`src/rtl/serial_adder_pkg.sv`:
```
// serial_adder_pkg: shared types for the bit-serial adder.
//   state_t : controller state (IDLE, SHIFT, DONE), 2-bit encoding.
package serial_adder_pkg;

  typedef enum logic [1:0] {
    IDLE  = 2'd0,
    SHIFT = 2'd1,
    DONE  = 2'd2
  } state_t;

endpackage

```
`src/rtl/serial_adder_fa.sv`:
```
// full_adder_cell: purely combinational one-bit full adder.
//   a, b : operand bits
//   cin  : carry in
//   s    : sum bit  (a ^ b ^ cin)
//   co   : carry out (majority of a, b, cin)
module full_adder_cell (
  input  logic a,
  input  logic b,
  input  logic cin,
  output logic s,
  output logic co
);

  assign s  = a ^ b ^ cin;
  assign co = (a & b) | (a & cin) | (b & cin);

endmodule

```
`src/rtl/serial_adder.sv`:
```
// serial_adder: bit-serial adder, LSB first, one full-adder cell per cycle.
//   clk   : clock, all state on rising edge
//   rst   : synchronous active-high reset
//   start : request, sampled only in IDLE
//   a, b  : WIDTH-bit operands, captured on accepted start
//   cin   : carry in, captured on accepted start
//   busy  : high while in SHIFT or DONE
//   done  : one-cycle pulse when sum/cout hold a new result
//   sum   : result register, holds until the next result
//   cout  : carry-out register, holds with sum
module serial_adder
  import serial_adder_pkg::*;
#(
  parameter int unsigned WIDTH = 8
) (
  input  logic             clk,
  input  logic             rst,
  input  logic             start,
  input  logic [WIDTH-1:0] a,
  input  logic [WIDTH-1:0] b,
  input  logic             cin,
  output logic             busy,
  output logic             done,
  output logic [WIDTH-1:0] sum,
  output logic             cout
);

  localparam int unsigned   CW       = (WIDTH > 1) ? $clog2(WIDTH) : 1;
  localparam logic [CW-1:0] CNT_LAST = CW'(WIDTH - 1);

  state_t           r_state;
  logic [WIDTH-1:0] r_a_sh;
  logic [WIDTH-1:0] r_b_sh;
  logic [WIDTH-1:0] r_acc;
  logic [WIDTH-1:0] r_sum;
  logic [CW-1:0]    r_cnt;
  logic             r_carry;
  logic             r_cout;
  logic             r_busy;
  logic             r_done;

  logic             w_bit;
  logic             w_carry;

  full_adder_cell u_fa (
    .a   (r_a_sh[0]),
    .b   (r_b_sh[0]),
    .cin (r_carry),
    .s   (w_bit),
    .co  (w_carry)
  );

  always_ff @(posedge clk) begin
    if (rst) begin
      r_state <= IDLE;
      r_a_sh  <= '0;
      r_b_sh  <= '0;
      r_acc   <= '0;
      r_sum   <= '0;
      r_cnt   <= '0;
      r_carry <= 1'b0;
      r_cout  <= 1'b0;
      r_busy  <= 1'b0;
      r_done  <= 1'b0;
    end else begin
      case (r_state)
        IDLE: begin
          if (start) begin
            r_a_sh  <= a;
            r_b_sh  <= b;
            r_carry <= cin;
            r_cnt   <= '0;
            r_busy  <= 1'b1;
            r_state <= SHIFT;
          end
        end
        SHIFT: begin
          r_carry <= w_carry;
          r_acc   <= {w_bit, r_acc[WIDTH-1:1]};
          r_a_sh  <= r_a_sh >> 1;
          r_b_sh  <= r_b_sh >> 1;
          r_cnt   <= r_cnt + CW'(1);
          // Last bit: the accumulator is not yet shifted, so the result is
          // assembled from the fresh bit plus the W-1 bits already collected.
          if (r_cnt == CNT_LAST) begin
            r_sum   <= {w_bit, r_acc[WIDTH-1:1]};
            r_cout  <= w_carry;
            r_done  <= 1'b1;
            r_state <= DONE;
          end
        end
        DONE: begin
          r_done  <= 1'b0;
          r_busy  <= 1'b0;
          r_state <= IDLE;
        end
        default: begin
          r_done  <= 1'b0;
          r_busy  <= 1'b0;
          r_state <= IDLE;
        end
      endcase
    end
  end

  assign busy = r_busy;
  assign done = r_done;
  assign sum  = r_sum;
  assign cout = r_cout;

endmodule
```
`config.mk`:
```
export PLATFORM = asap7
export DESIGN_NAME = serial_adder
export DESIGN_NICKNAME = d
export VERILOG_FILES = /design/src/rtl/serial_adder_pkg.sv /design/src/rtl/serial_adder_fa.sv /design/src/rtl/serial_adder.sv
export SDC_FILE = /design/constraint.sdc
export NUM_CORES = 1
export LEC_CHECK = 0
export BUFFER_PORTS_ARGS = -buffer_cell BUFx4_ASAP7_75t_R
export CAP_MARGIN = 40
export CELL_PAD_IN_SITES_DETAIL_PLACEMENT = 0
export CELL_PAD_IN_SITES_GLOBAL_PLACEMENT = 2
export CORE_ASPECT_RATIO = 0.6
export CORE_MARGIN = 2.5
export CORE_UTILIZATION = 34
export CORNER = BC
export CTS_CLUSTER_DIAMETER = 20
export DETAILED_ROUTE_END_ITERATION = 10
export PLACE_DENSITY_LB_ADDON = 0.1
export SYNTH_ARGS = -nofsm -noshare
export SYNTH_HDL_FRONTEND = slang
export SYNTH_HIERARCHICAL = 1
export SYNTH_MINIMUM_KEEP_SIZE = 0
export SYNTH_SLANG_ARGS = --single-unit
```
`constraint.sdc`:
```
# times in ps, capacitances in fF
create_clock -name clk -period 160 [get_ports clk]
set_input_delay 32 -clock clk [delete_from_list [all_inputs] [get_ports clk]]
set_output_delay 32 -clock clk [all_outputs]
set_load 0.5 [all_outputs]
```
# Yosys cells after proc, flatten, opt, wreduce, memory -nomap -nowiden
# Cells that the tools add are included.
[word_totals]
in_bits = 20
reg_bits = 41
out_inout_bits = 11
wordCells = 46
[classes]
n_mux = 15
n_eq_ne = 4
n_bitwise = 9
reduce_logical = 7
add_sub_neg = 1
[op_table]
columns = ["operator", "count"]
rows = [
  ["one-hot mux 8 bit (2 select lines)", 2],
  ["two-way mux 8 bit", 2],
  ["AND reduction 2 bit", 5],
  ["one-hot mux 1 bit (2 select lines)", 3],
  ["one-hot mux 3 bit (2 select lines)", 1],
  ["two-way mux 2 bit", 2],
  ["!= test 2 bit (second input constant)", 2],
  ["one-hot mux 2 bit (2 select lines)", 1],
  ["adder 3 x 1 -> 3 bit (second input constant)", 1],
  ["bitwise AND 1 bit", 3],
  ["equality test 3 bit (second input constant)", 1],
  ["two-way mux 1 bit", 3],
  ["two-way mux 3 bit", 1],
  ["equality test 2 x 1 -> 1 bit (second input constant)", 1],
  ["zero test 2 bit", 1],
  ["NOT 1 bit", 2],
  ["bitwise OR 1 bit", 2],
  ["nonzero test 2 bit", 1],
  ["XOR 1 bit", 2],
]

# Logic depth before layout (Yosys ltp)
# Gate-level depths: netlist (run 1).
[depth]
depth_word = 4
mapped_depth = 6
mapped_depth_nobuf = 6

# Hierarchy
# Netlist (run 1), hierarchy kept.
[by_module_without_submodules]
columns = ["mod", "seq_area_each_um2", "cells_per_inst", "instances", "area_each_um2"]
rows = [
  ["serial_adder", 11.664, 184, 1, 25.865],
  ["full_adder_cell", 0.000, 3, 1, 0.350],
]

# Least setup slack after synthesis (run 1)
# OpenSTA, ideal clock, no wires.
[synth_timing]
path_type = "register -> register"
start = "register r_state[0]"
end = "register r_sum[0], in the netlist sum[0]"
slack_ps = 1.1
n_path_buf = 1
period_less_slack_ps = 158.9
required_time_ps = 144.8
t_arrival_ps = 143.7
stages_incl_launch_ff = 5
setup_ps = 15.2
path_cell_list = "DFFHQNx1 > OR4x2 > NOR2x2 > BUFx6f > OA211x2"
[synth_via]
elab_chain_len = 2
[synth_lines]
columns = ["element", "line", "text"]
rows = [
  ["start, declared", "serial_adder.sv:31", "state_t r_state;"],
  ["start signal, assigned", "serial_adder.sv:55", "r_state <= IDLE;"],
  ["start signal, assigned", "serial_adder.sv:74", "r_state <= SHIFT;"],
  ["start signal, assigned", "serial_adder.sv:89", "r_state <= DONE;"],
  ["equality test 2 x 1 -> 1 bit", "serial_adder.sv:66", "case (r_state)"],
  ["AND reduction 2 bit (no line)", "n/a", ""],
  ["end signal, assigned", "serial_adder.sv:86", "r_sum <= {w_bit, r_acc[WIDTH-1:1]};"],
  ["end, declared", "serial_adder.sv:35", "logic [WIDTH-1:0] r_sum;"],
]
# Every way passes these cells.
# A chain may end at the register's enable or synchronous reset.

# Worst setup path after layout (run 1)
[layout_timing]
start = "register r_state[0]"
end = "register r_sum[4], in the netlist sum[4]"
# The elaborated chain is that of the path after synthesis.

==> results of run 1 <==
==> tightest hold or removal path, cell delays in order <==
cell	delay (ps)
BUFx4_ASAP7_75t_R	16
NAND2x1_ASAP7_75t_R	9
AOI221x1_ASAP7_75t_R	11
==> final timing paths <==
| kind | startpoint | slack (ps) | end | cells after the start |
|---|---|---|---|---|
| worst min register to register | r_cnt[2] | 36 | r_cnt[2] | 1 |
| worst max-delay path | r_state[0] | 6 | sum[4] | 4 |
| worst max register to register | r_state[0] | 6 | sum[4] | 4 |
| worst min-delay path | b[1] | 13 | r_b_sh[1] | 3 |
==> registers in the layout, indices dropped and copies added (netlist names) <==
| register | cells |
|---|---|
| r_b_sh | 8 |
| r_a_sh | 8 |
| sum | 8 |
| r_carry | 1 |
| r_acc | 7 |
| cout | 1 |
| busy | 1 |
| r_state | 2 |
| r_cnt | 3 |
| done | 1 |
==> Yosys cell counts, types with 2 or more instances <==
cell type | count | share of area (%)
DFFHQNx1_ASAP7_75t_R | 40 | 44
INVx1_ASAP7_75t_R | 27 | 4.5
NAND2x1_ASAP7_75t_R | 22 | 7.3
OA21x2_ASAP7_75t_R | 18 | 7.0
OA211x2_ASAP7_75t_R | 17 | 7.6
AOI221x1_ASAP7_75t_R | 14 | 11
BUFx2_ASAP7_75t_R | 9 | 2.5
OR3x1_ASAP7_75t_R | 8 | 2.7
AO21x1_ASAP7_75t_R | 7 | 2.3
AND2x2_ASAP7_75t_R | 5 | 1.7
BUFx6f_ASAP7_75t_R | 3 | 1.7
AND3x1_ASAP7_75t_R | 2 | 0.67
AO22x1_ASAP7_75t_R | 2 | 1.0
AOI21x1_ASAP7_75t_R | 2 | 0.89
INVx3_ASAP7_75t_R | 2 | 0.56
OAI21x1_ASAP7_75t_R | 2 | 0.89
==> power by group through the flow <==
stage               Combinational [W]  Clock [W]  Sequential (W)
finish                       0.000134   0.000256        0.000415
global placement             0.000134          0        0.000428
detailed placement           0.000134          0        0.000428
floorplan                   0.0000994          0        0.000427
CTS                          0.000135   0.000262        0.000415
global route                 0.000141   0.000271        0.000416
==> area by class of cell <==
class,count,area (sq um)
fillers,379,41.1
clock buffers,7,0.816
clock inverters,1,0.0729
well taps,48,1.40
multi-input cells,104,12.0
inverters,30,1.39
repair buffers,46,4.69
flip-flops and latches,40,11.7
==> metrics by stage <==
step	hold slack [ps]	utilization, %	area [sq um]	setup slack (ps)	total power [W]
3_5_place_dp	36.2	42.6	31.1	2.73	0.000563
5_1_grt	12.2	43.8	32.0	0.736	0.000827
4_1_cts	11.9	43.8	32.0	7.56	0.000812
3_3_place_gp	35.6	42.6	31.1	2.55	0.000562
2_1_floorplan	34.3	-	26.2	1.09	0.000527
6_report	12.7	43.8	32.0	6.44	0.000805
==> kinds of logic after synthesis <==
group                      share of synthesized area (%)
DFF                                                 44.5
AOI/OAI and AO/OA                                   31.3
and+or+nand+nor                                     13.7
buffers and inverters                               9.79
adders and majority gates                          0.779
==> metal layers <==
metal	track usage, %	vias to the layer above	share of wire [%]
M1	-	718	-
M2	8.49	967	48
M3	5.29	69	38
M4	1.65	23	7.5
M5	1.63	0	5.8
M6	0	0	0
M7	0	-	0
==> results.md, run 1 <==
| Step | Result | Value |
| --- | --- | --- |
| timing | Final total negative setup slack | 0 ps |
| worst setup path | Element type at the critical path start | register |
| routing | Final Routed Wirelength | 530 um |
| outcome | Status | complete, no violations |
| power | Int Power | 0.000600 W |
| power | Register share of total power | 51.6% |
| logic synthesis | Number of flip-flops and latches in the synthesized netlist | 40 |
| cts | TritonCTS clock tree | built |
| power | Power Dens Cells | 25100 nW/um^2 |
| layout | Layout cell share with drive strength beyond 1 | 43.4% |
| grt | First-pass GRT wire length | 836 um |
| flow run | Maximum Capacitance Violations | 0 |
| worst setup path | Critical Path End Type | register |
| timing | Final worst-path cycle share | 96.0% |
| place | Total instance count after detailed placement | 268 |
| layout | Ant diodes | 0 |
| logic synthesis | Proportion of synthesized chip area in sequential cells | 44.5% |
| logic synthesis | Syn Nets | 208 |
| layout | NumNets Final | 248 |
| layout | Most frequent cells in the layout | 40 x DFFHQNx1_ASAP7_75t_R, 35 x BUFx4_ASAP7_75t_R, 27 x INVx1_ASAP7_75t_R |
| logic synthesis | Count of different cell masters after synthesis | 23 |
| timing | Final Hold Violating Endpoints | 0 |
| cts | Post-CTS Setup Bufs | 0 |
| cts | Root buffer cell | BUFx4_ASAP7_75t_R |
| logic synthesis | Post-synthesis cell count | 187 |
| floorplan | Die width | 16.3 um |
| place | RD Place Congestion | 0.527 |
| timing | Slew Limit Fails | 0 |
| routing | DR WL M4 | 40 um |
| layout | Layout overhead on the synthesized area | 22.1% |
| timing | Number of failing setup endpoints in the final timing report | 0 |
| routing | DRT M2 WL | 255 um |
| cts | Max H-tree Level | 2 |
| floorplan | Floorplan row count | 24 |
| power | Switch share | 25.5% |
| layout | Most common cell after layout, fill and taps aside | DFFHQNx1_ASAP7_75t_R |
| floorplan | Top-Level Pins | 31 |
| cts | Number of gates resized after CTS | 0 |
| cts | # hold bufs at CTS | 0 |
| power | Net switching power of the design | 0.000205 W |
| worst setup path | Required @ worst endpoint | 201 ps |
| floorplan | Placeable core area | 73.1 sq um |
| timing | Worst-case headroom to the max-slew limit | 77.6% |
| layout | Number of non-filler instances in the completed layout | 276 |
| worst setup path | Number of buffer and inverter stages on the critical path | 0 |
| routing | First-pass DRT Iterations | 3 |
| timing | Worst-margin pin slew | 71.8 ps |
| cts | Clk buf depth | 2 |
| min path | Worst Hold Class | in2reg |
| worst setup path | Arrival time of the worst setup path | 194 ps |
| routing | Vias per cell | 6.44 |
| worst setup path | Worst path top cell family by delay | simple AND/OR/NAND/NOR gates |
| worst setup path | Cells along the critical path | OR4x2, NOR2x2, NAND2x1, OA211x2 |
| grt | Overall Global Routing Usage | 3.46% |
| logic synthesis | Syn avg cell area | 0.140 sq um |
| power | Leakage power figure | 19.4 nW |
| routing | WL/cell | 1.92 um |
| routing | Detail Route Antenna Nets | 0 |
| power | Share of power burned in combinational logic | 16.7% |
| timing | Minimum period implied by the final worst setup slack | 154 ps |
| cts | Number of buffers added by the clock tree synthesis step | 5 |
| worst setup path | Worst setup path class | reg2reg |
| cts | Number of clock sinks | 40 |
| floorplan | Y dimension of the die | 11.8 um |
| worst setup path | Largest fanout on the critical path | 16 |
| grt | Largest net degree at the start of global routing | 21 |
| routing | Total M3 wirelength after detailed routing | 204 um |
| timing | Setup clock skew after layout | 2.28 ps |
| floorplan | Area of the die | 193 sq um |
| logic synthesis | Asr flop ratio synth | 0% |
| power | Maximum ir drop on the vdd rail | 0.00641 V |
| grt | Vias in the first global route | 1611 |
| cts | Clock-pin transition on the worst setup and hold timing paths | 19 ps |
| place | Port Buffers | 30 |
| floorplan | Initial Util | 35.8% |
| timing | Unrepaired setup endpoints after global routing | no |
| logic synthesis | Most used flip-flop cell after synthesis | DFFHQNx1_ASAP7_75t_R |
| cts | Clock insertion delay at the later pin of the skew report | 42 ps |
| grt | Grt ovf | 0 |
| logic synthesis | Synthesis Warnings | 33 |
| routing | Count of vias placed by the detailed router | 1777 |
| routing | Detailed router's first-iteration violation count | 34 |
| worst setup path | Delay of the slowest cell on the worst path | 49 ps |
| worst setup path | Crit path max-delay cell type | DFFHQNx1_ASAP7_75t_R |
| power | Part of the total power dissipated in the clock network | 31.8% |
| logic synthesis | Netlist area before placement | 26.2 sq um |
| place | Post-detail-place hpwl | 401 um |
| routing | DRC violations left | 0 |
| timing | Highest Clock Rate | 6510 MHz |
No activity file was read; power rests on OpenSTA's default activity.
==> run 2: changes to the inputs <==
- GPL_TIMING_DRIVEN: unset -> 0
- RECOVER_POWER: unset -> 50
==> results.md, run 2 (synthesized netlist as in run 1, its figures left out) <==
| Step | Result | Value | vs previous |
| --- | --- | --- | --- |
| cts | Number of buffers added by the clock tree synthesis step | 5 | unchanged |
| min path | Worst Hold Class | in2reg |  |
| timing | Final Worst Setup Slack | 3.82 ps | -2.62 ps |
| worst setup path | Arrival time of the worst setup path | 199 ps | +4 ps |
| floorplan | Area of the die | 193 sq um | unchanged |
| timing | Worst-margin pin slew | 50.5 ps | -21.3 ps |
| grt | Largest net degree at the start of global routing | 13 | -38% |
| layout | Ant diodes | 0 | unchanged |
| power | Power Dens Cells | 24400 nW/um^2 | -2.8% |
| worst setup path | Worst path top cell family by delay | simple AND/OR/NAND/NOR gates |  |
| grt | Overall Global Routing Usage | 3.72% | +0.26 points |
| timing | Final total negative setup slack | 0 ps | unchanged |
| worst setup path | Reg2reg start | r_state[0] |  |
| routing | Detailed router's first-iteration violation count | 28 | -18% |
| timing | Minimum period implied by the final worst setup slack | 156 ps | +2.62 ps |
| worst setup path | Number of cell instances on the worst register-to-register path | 4 | unchanged |
| worst setup path | Critical Path End Type | register |  |
| floorplan | Die width | 16.3 um | unchanged |
| layout | Most common cell after layout, fill and taps aside | DFFHQNx1_ASAP7_75t_R |  |
| timing | Final Hold Violating Endpoints | 0 | unchanged |
| grt | Vias in the first global route | 1733 | +7.6% |
| worst setup path | Number of buffer and inverter stages on the critical path | 1 | +1 |
| timing | Slew Limit Fails | 0 | unchanged |
| layout | Layout cell share with drive strength beyond 1 | 44.4% | +0.98 points |
| worst setup path | Critical path origin | r_state[0] |  |
| place | RD Place Congestion | 0.499 | -5.5% |
| cts | Number of clock sinks | 40 | unchanged |
| flow run | Maximum Capacitance Violations | 0 | unchanged |
| routing | Detail Route Antenna Nets | 0 | unchanged |
| timing | Unrepaired setup endpoints after global routing | yes |  |
| worst setup path | Endpoint of the lowest-slack register-to-register path | sum[1] |  |
| place | Pre-CTS setup slack | -14.0 ps | -16.7 ps |
| cts | Max H-tree Level | 2 | unchanged |
| worst setup path | Critical path capture point | sum[1] |  |
| worst setup path | Cells along the critical path | OR4x2, BUFx2, OR3x1, OA211x2 |  |
| timing | Highest Clock Rate | 6400 MHz | -1.7% |
| layout | Layout overhead on the synthesized area | 23.2% |  |
| cts | Clk buf depth | 2 | unchanged |
| routing | Final Routed Wirelength | 562 um | +6.0% |
| timing | Number of failing setup endpoints in the final timing report | 0 | unchanged |
| floorplan | Initial Util | 35.8% | unchanged |
| worst setup path | Required @ worst endpoint | 202 ps | +2 ps |
| floorplan | Top-Level Pins | 31 | unchanged |
| place | Port Buffers | 29 | -3.3% |
| power | Sum of internal, switching and leakage power | 0.000790 W | -1.9% |
| grt | First-pass GRT wire length | 892 um | +6.7% |
| layout | NumNets Final | 252 | +1.6% |
| floorplan | Placeable core area | 73.1 sq um | unchanged |
| worst setup path | Element type at the critical path start | register |  |
| worst setup path | Crit path max-delay cell type | DFFHQNx1_ASAP7_75t_R |  |
| routing | DRC violations left | 0 | unchanged |
| layout | Cell area after layout | 32.3 sq um | +0.91% |
| grt | Grt ovf | 0 | unchanged |
| worst setup path | Critical path depth in cells | 4 | unchanged |
| routing | WL/cell | 2.01 um | +4.5% |
| cts | Root buffer cell | BUFx4_ASAP7_75t_R |  |
| worst setup path | Delay of the slowest cell on the worst path | 50 ps | about the same |
| cts | Clock-pin transition on the worst setup and hold timing paths | 18 ps | about the same |
| worst setup path | Largest fanout on the critical path | 4 | -12 |
| place | Dpl cell area | 30.6 sq um | -1.8% |
| timing | Worst-case headroom to the max-slew limit | 84.2% | +6.7 points |
| place | Post-detail-place hpwl | 425 um | +6.0% |
| cts | Clock insertion delay at the later pin of the skew report | 42 ps | about the same |
| routing | Count of vias placed by the detailed router | 1808 | +1.7% |
| routing | Vias per cell | 6.46 | +0.29% |
| power | Maximum ir drop on the vdd rail | 0.0103 V | +61% |
| timing | Setup clock skew after layout | 2.24 ps | -0.0383 ps |
| power | Leakage power figure | 19.7 nW | +1.3% |
| layout | Most frequent cells in the layout | 40 x DFFHQNx1_ASAP7_75t_R, 34 x BUFx4_ASAP7_75t_R, 27 x INVx1_ASAP7_75t_R |  |
| layout | Share of the core filled with cells in the final layout | 44.2% | +0.40 points |
| timing | Final worst-path cycle share | 97.6% | +1.6 points |
| floorplan | Y dimension of the die | 11.8 um | unchanged |
| worst setup path | Worst setup path class | reg2reg |  |
| floorplan | Floorplan row count | 24 | unchanged |
| routing | First-pass DRT Iterations | 4 | +1 |
| outcome | Status | complete, no violations |  |
| cts | TritonCTS clock tree | built |  |
| worst setup path | FF-to-FF setup slack | 4 ps | -3 ps |
[run 2: cell count changes in the layout (fill, tap and decap cells not counted), sizes merged]
cell and change:
BUF +4
[run 2: worst min-delay path by stage]
stage | cells after the start | slack (ps) | end | start
after global routing | 2 | 9 | r_b_sh[0] | rst
final | 2 | 9 | r_b_sh[0] | rst
after global placement | 1 | 35 | r_cnt[2] | r_cnt[2]
after CTS | 2 | 8 | r_a_sh[5] | rst
after detailed placement | 1 | 36 | r_cnt[2] | r_cnt[2]
after floorplan | 1 | 34 | r_cnt[2] | r_cnt[2]
[run 2: final cells by class]
| cell class | instances | area (sq um) |
|---|---|---|
| fill | 380 | 40.8 |
| multi-input combinational | 104 | 12.0 |
| sequential | 40 | 11.7 |
| timing repair buffer | 37 | 3.70 |
| inverter | 30 | 1.40 |
| tap | 48 | 1.40 |
| buffer | 13 | 1.34 |
| clock buffer | 7 | 0.744 |
| clock inverter | 1 | 0.0729 |
[run 2: routing by layer]
metal  up-vias  GRT usage (%)  routed length [um]
M7           -              0                   0
M6           0              0                   0
M5           0           1.93                  42
M4          26           2.12                  54
M3          75           5.46                 207
M2         980           8.95                 258
M1         727              -                   -
[run 2: timing repair]
item                       4_1_cts  5_1_grt
hold buffers                     0        0
setup buffers                    8        0
gates resized for setup          2        4
pin swaps                        0        2
setup endpoints to repair       27       12
[run 2: per-stage QoR]
step,hold WS [ps],instances
2_1_floorplan,34.3,187
3_3_place_gp,35.4,264
3_5_place_dp,36.2,264
4_1_cts,7.78,280
5_1_grt,8.64,280
6_report,8.60,280
[run 2: report_power, final]
| group | switching (W) | total [W] | leakage [nW] | internal (W) |
|---|---|---|---|---|
| registers | 0.0000151 | 0.000416 | 6.49 | 0.000401 |
| clock network | 0.000132 | 0.000240 | 0.603 | 0.000108 |
| logic | 0.0000637 | 0.000134 | 12.6 | 0.0000700 |
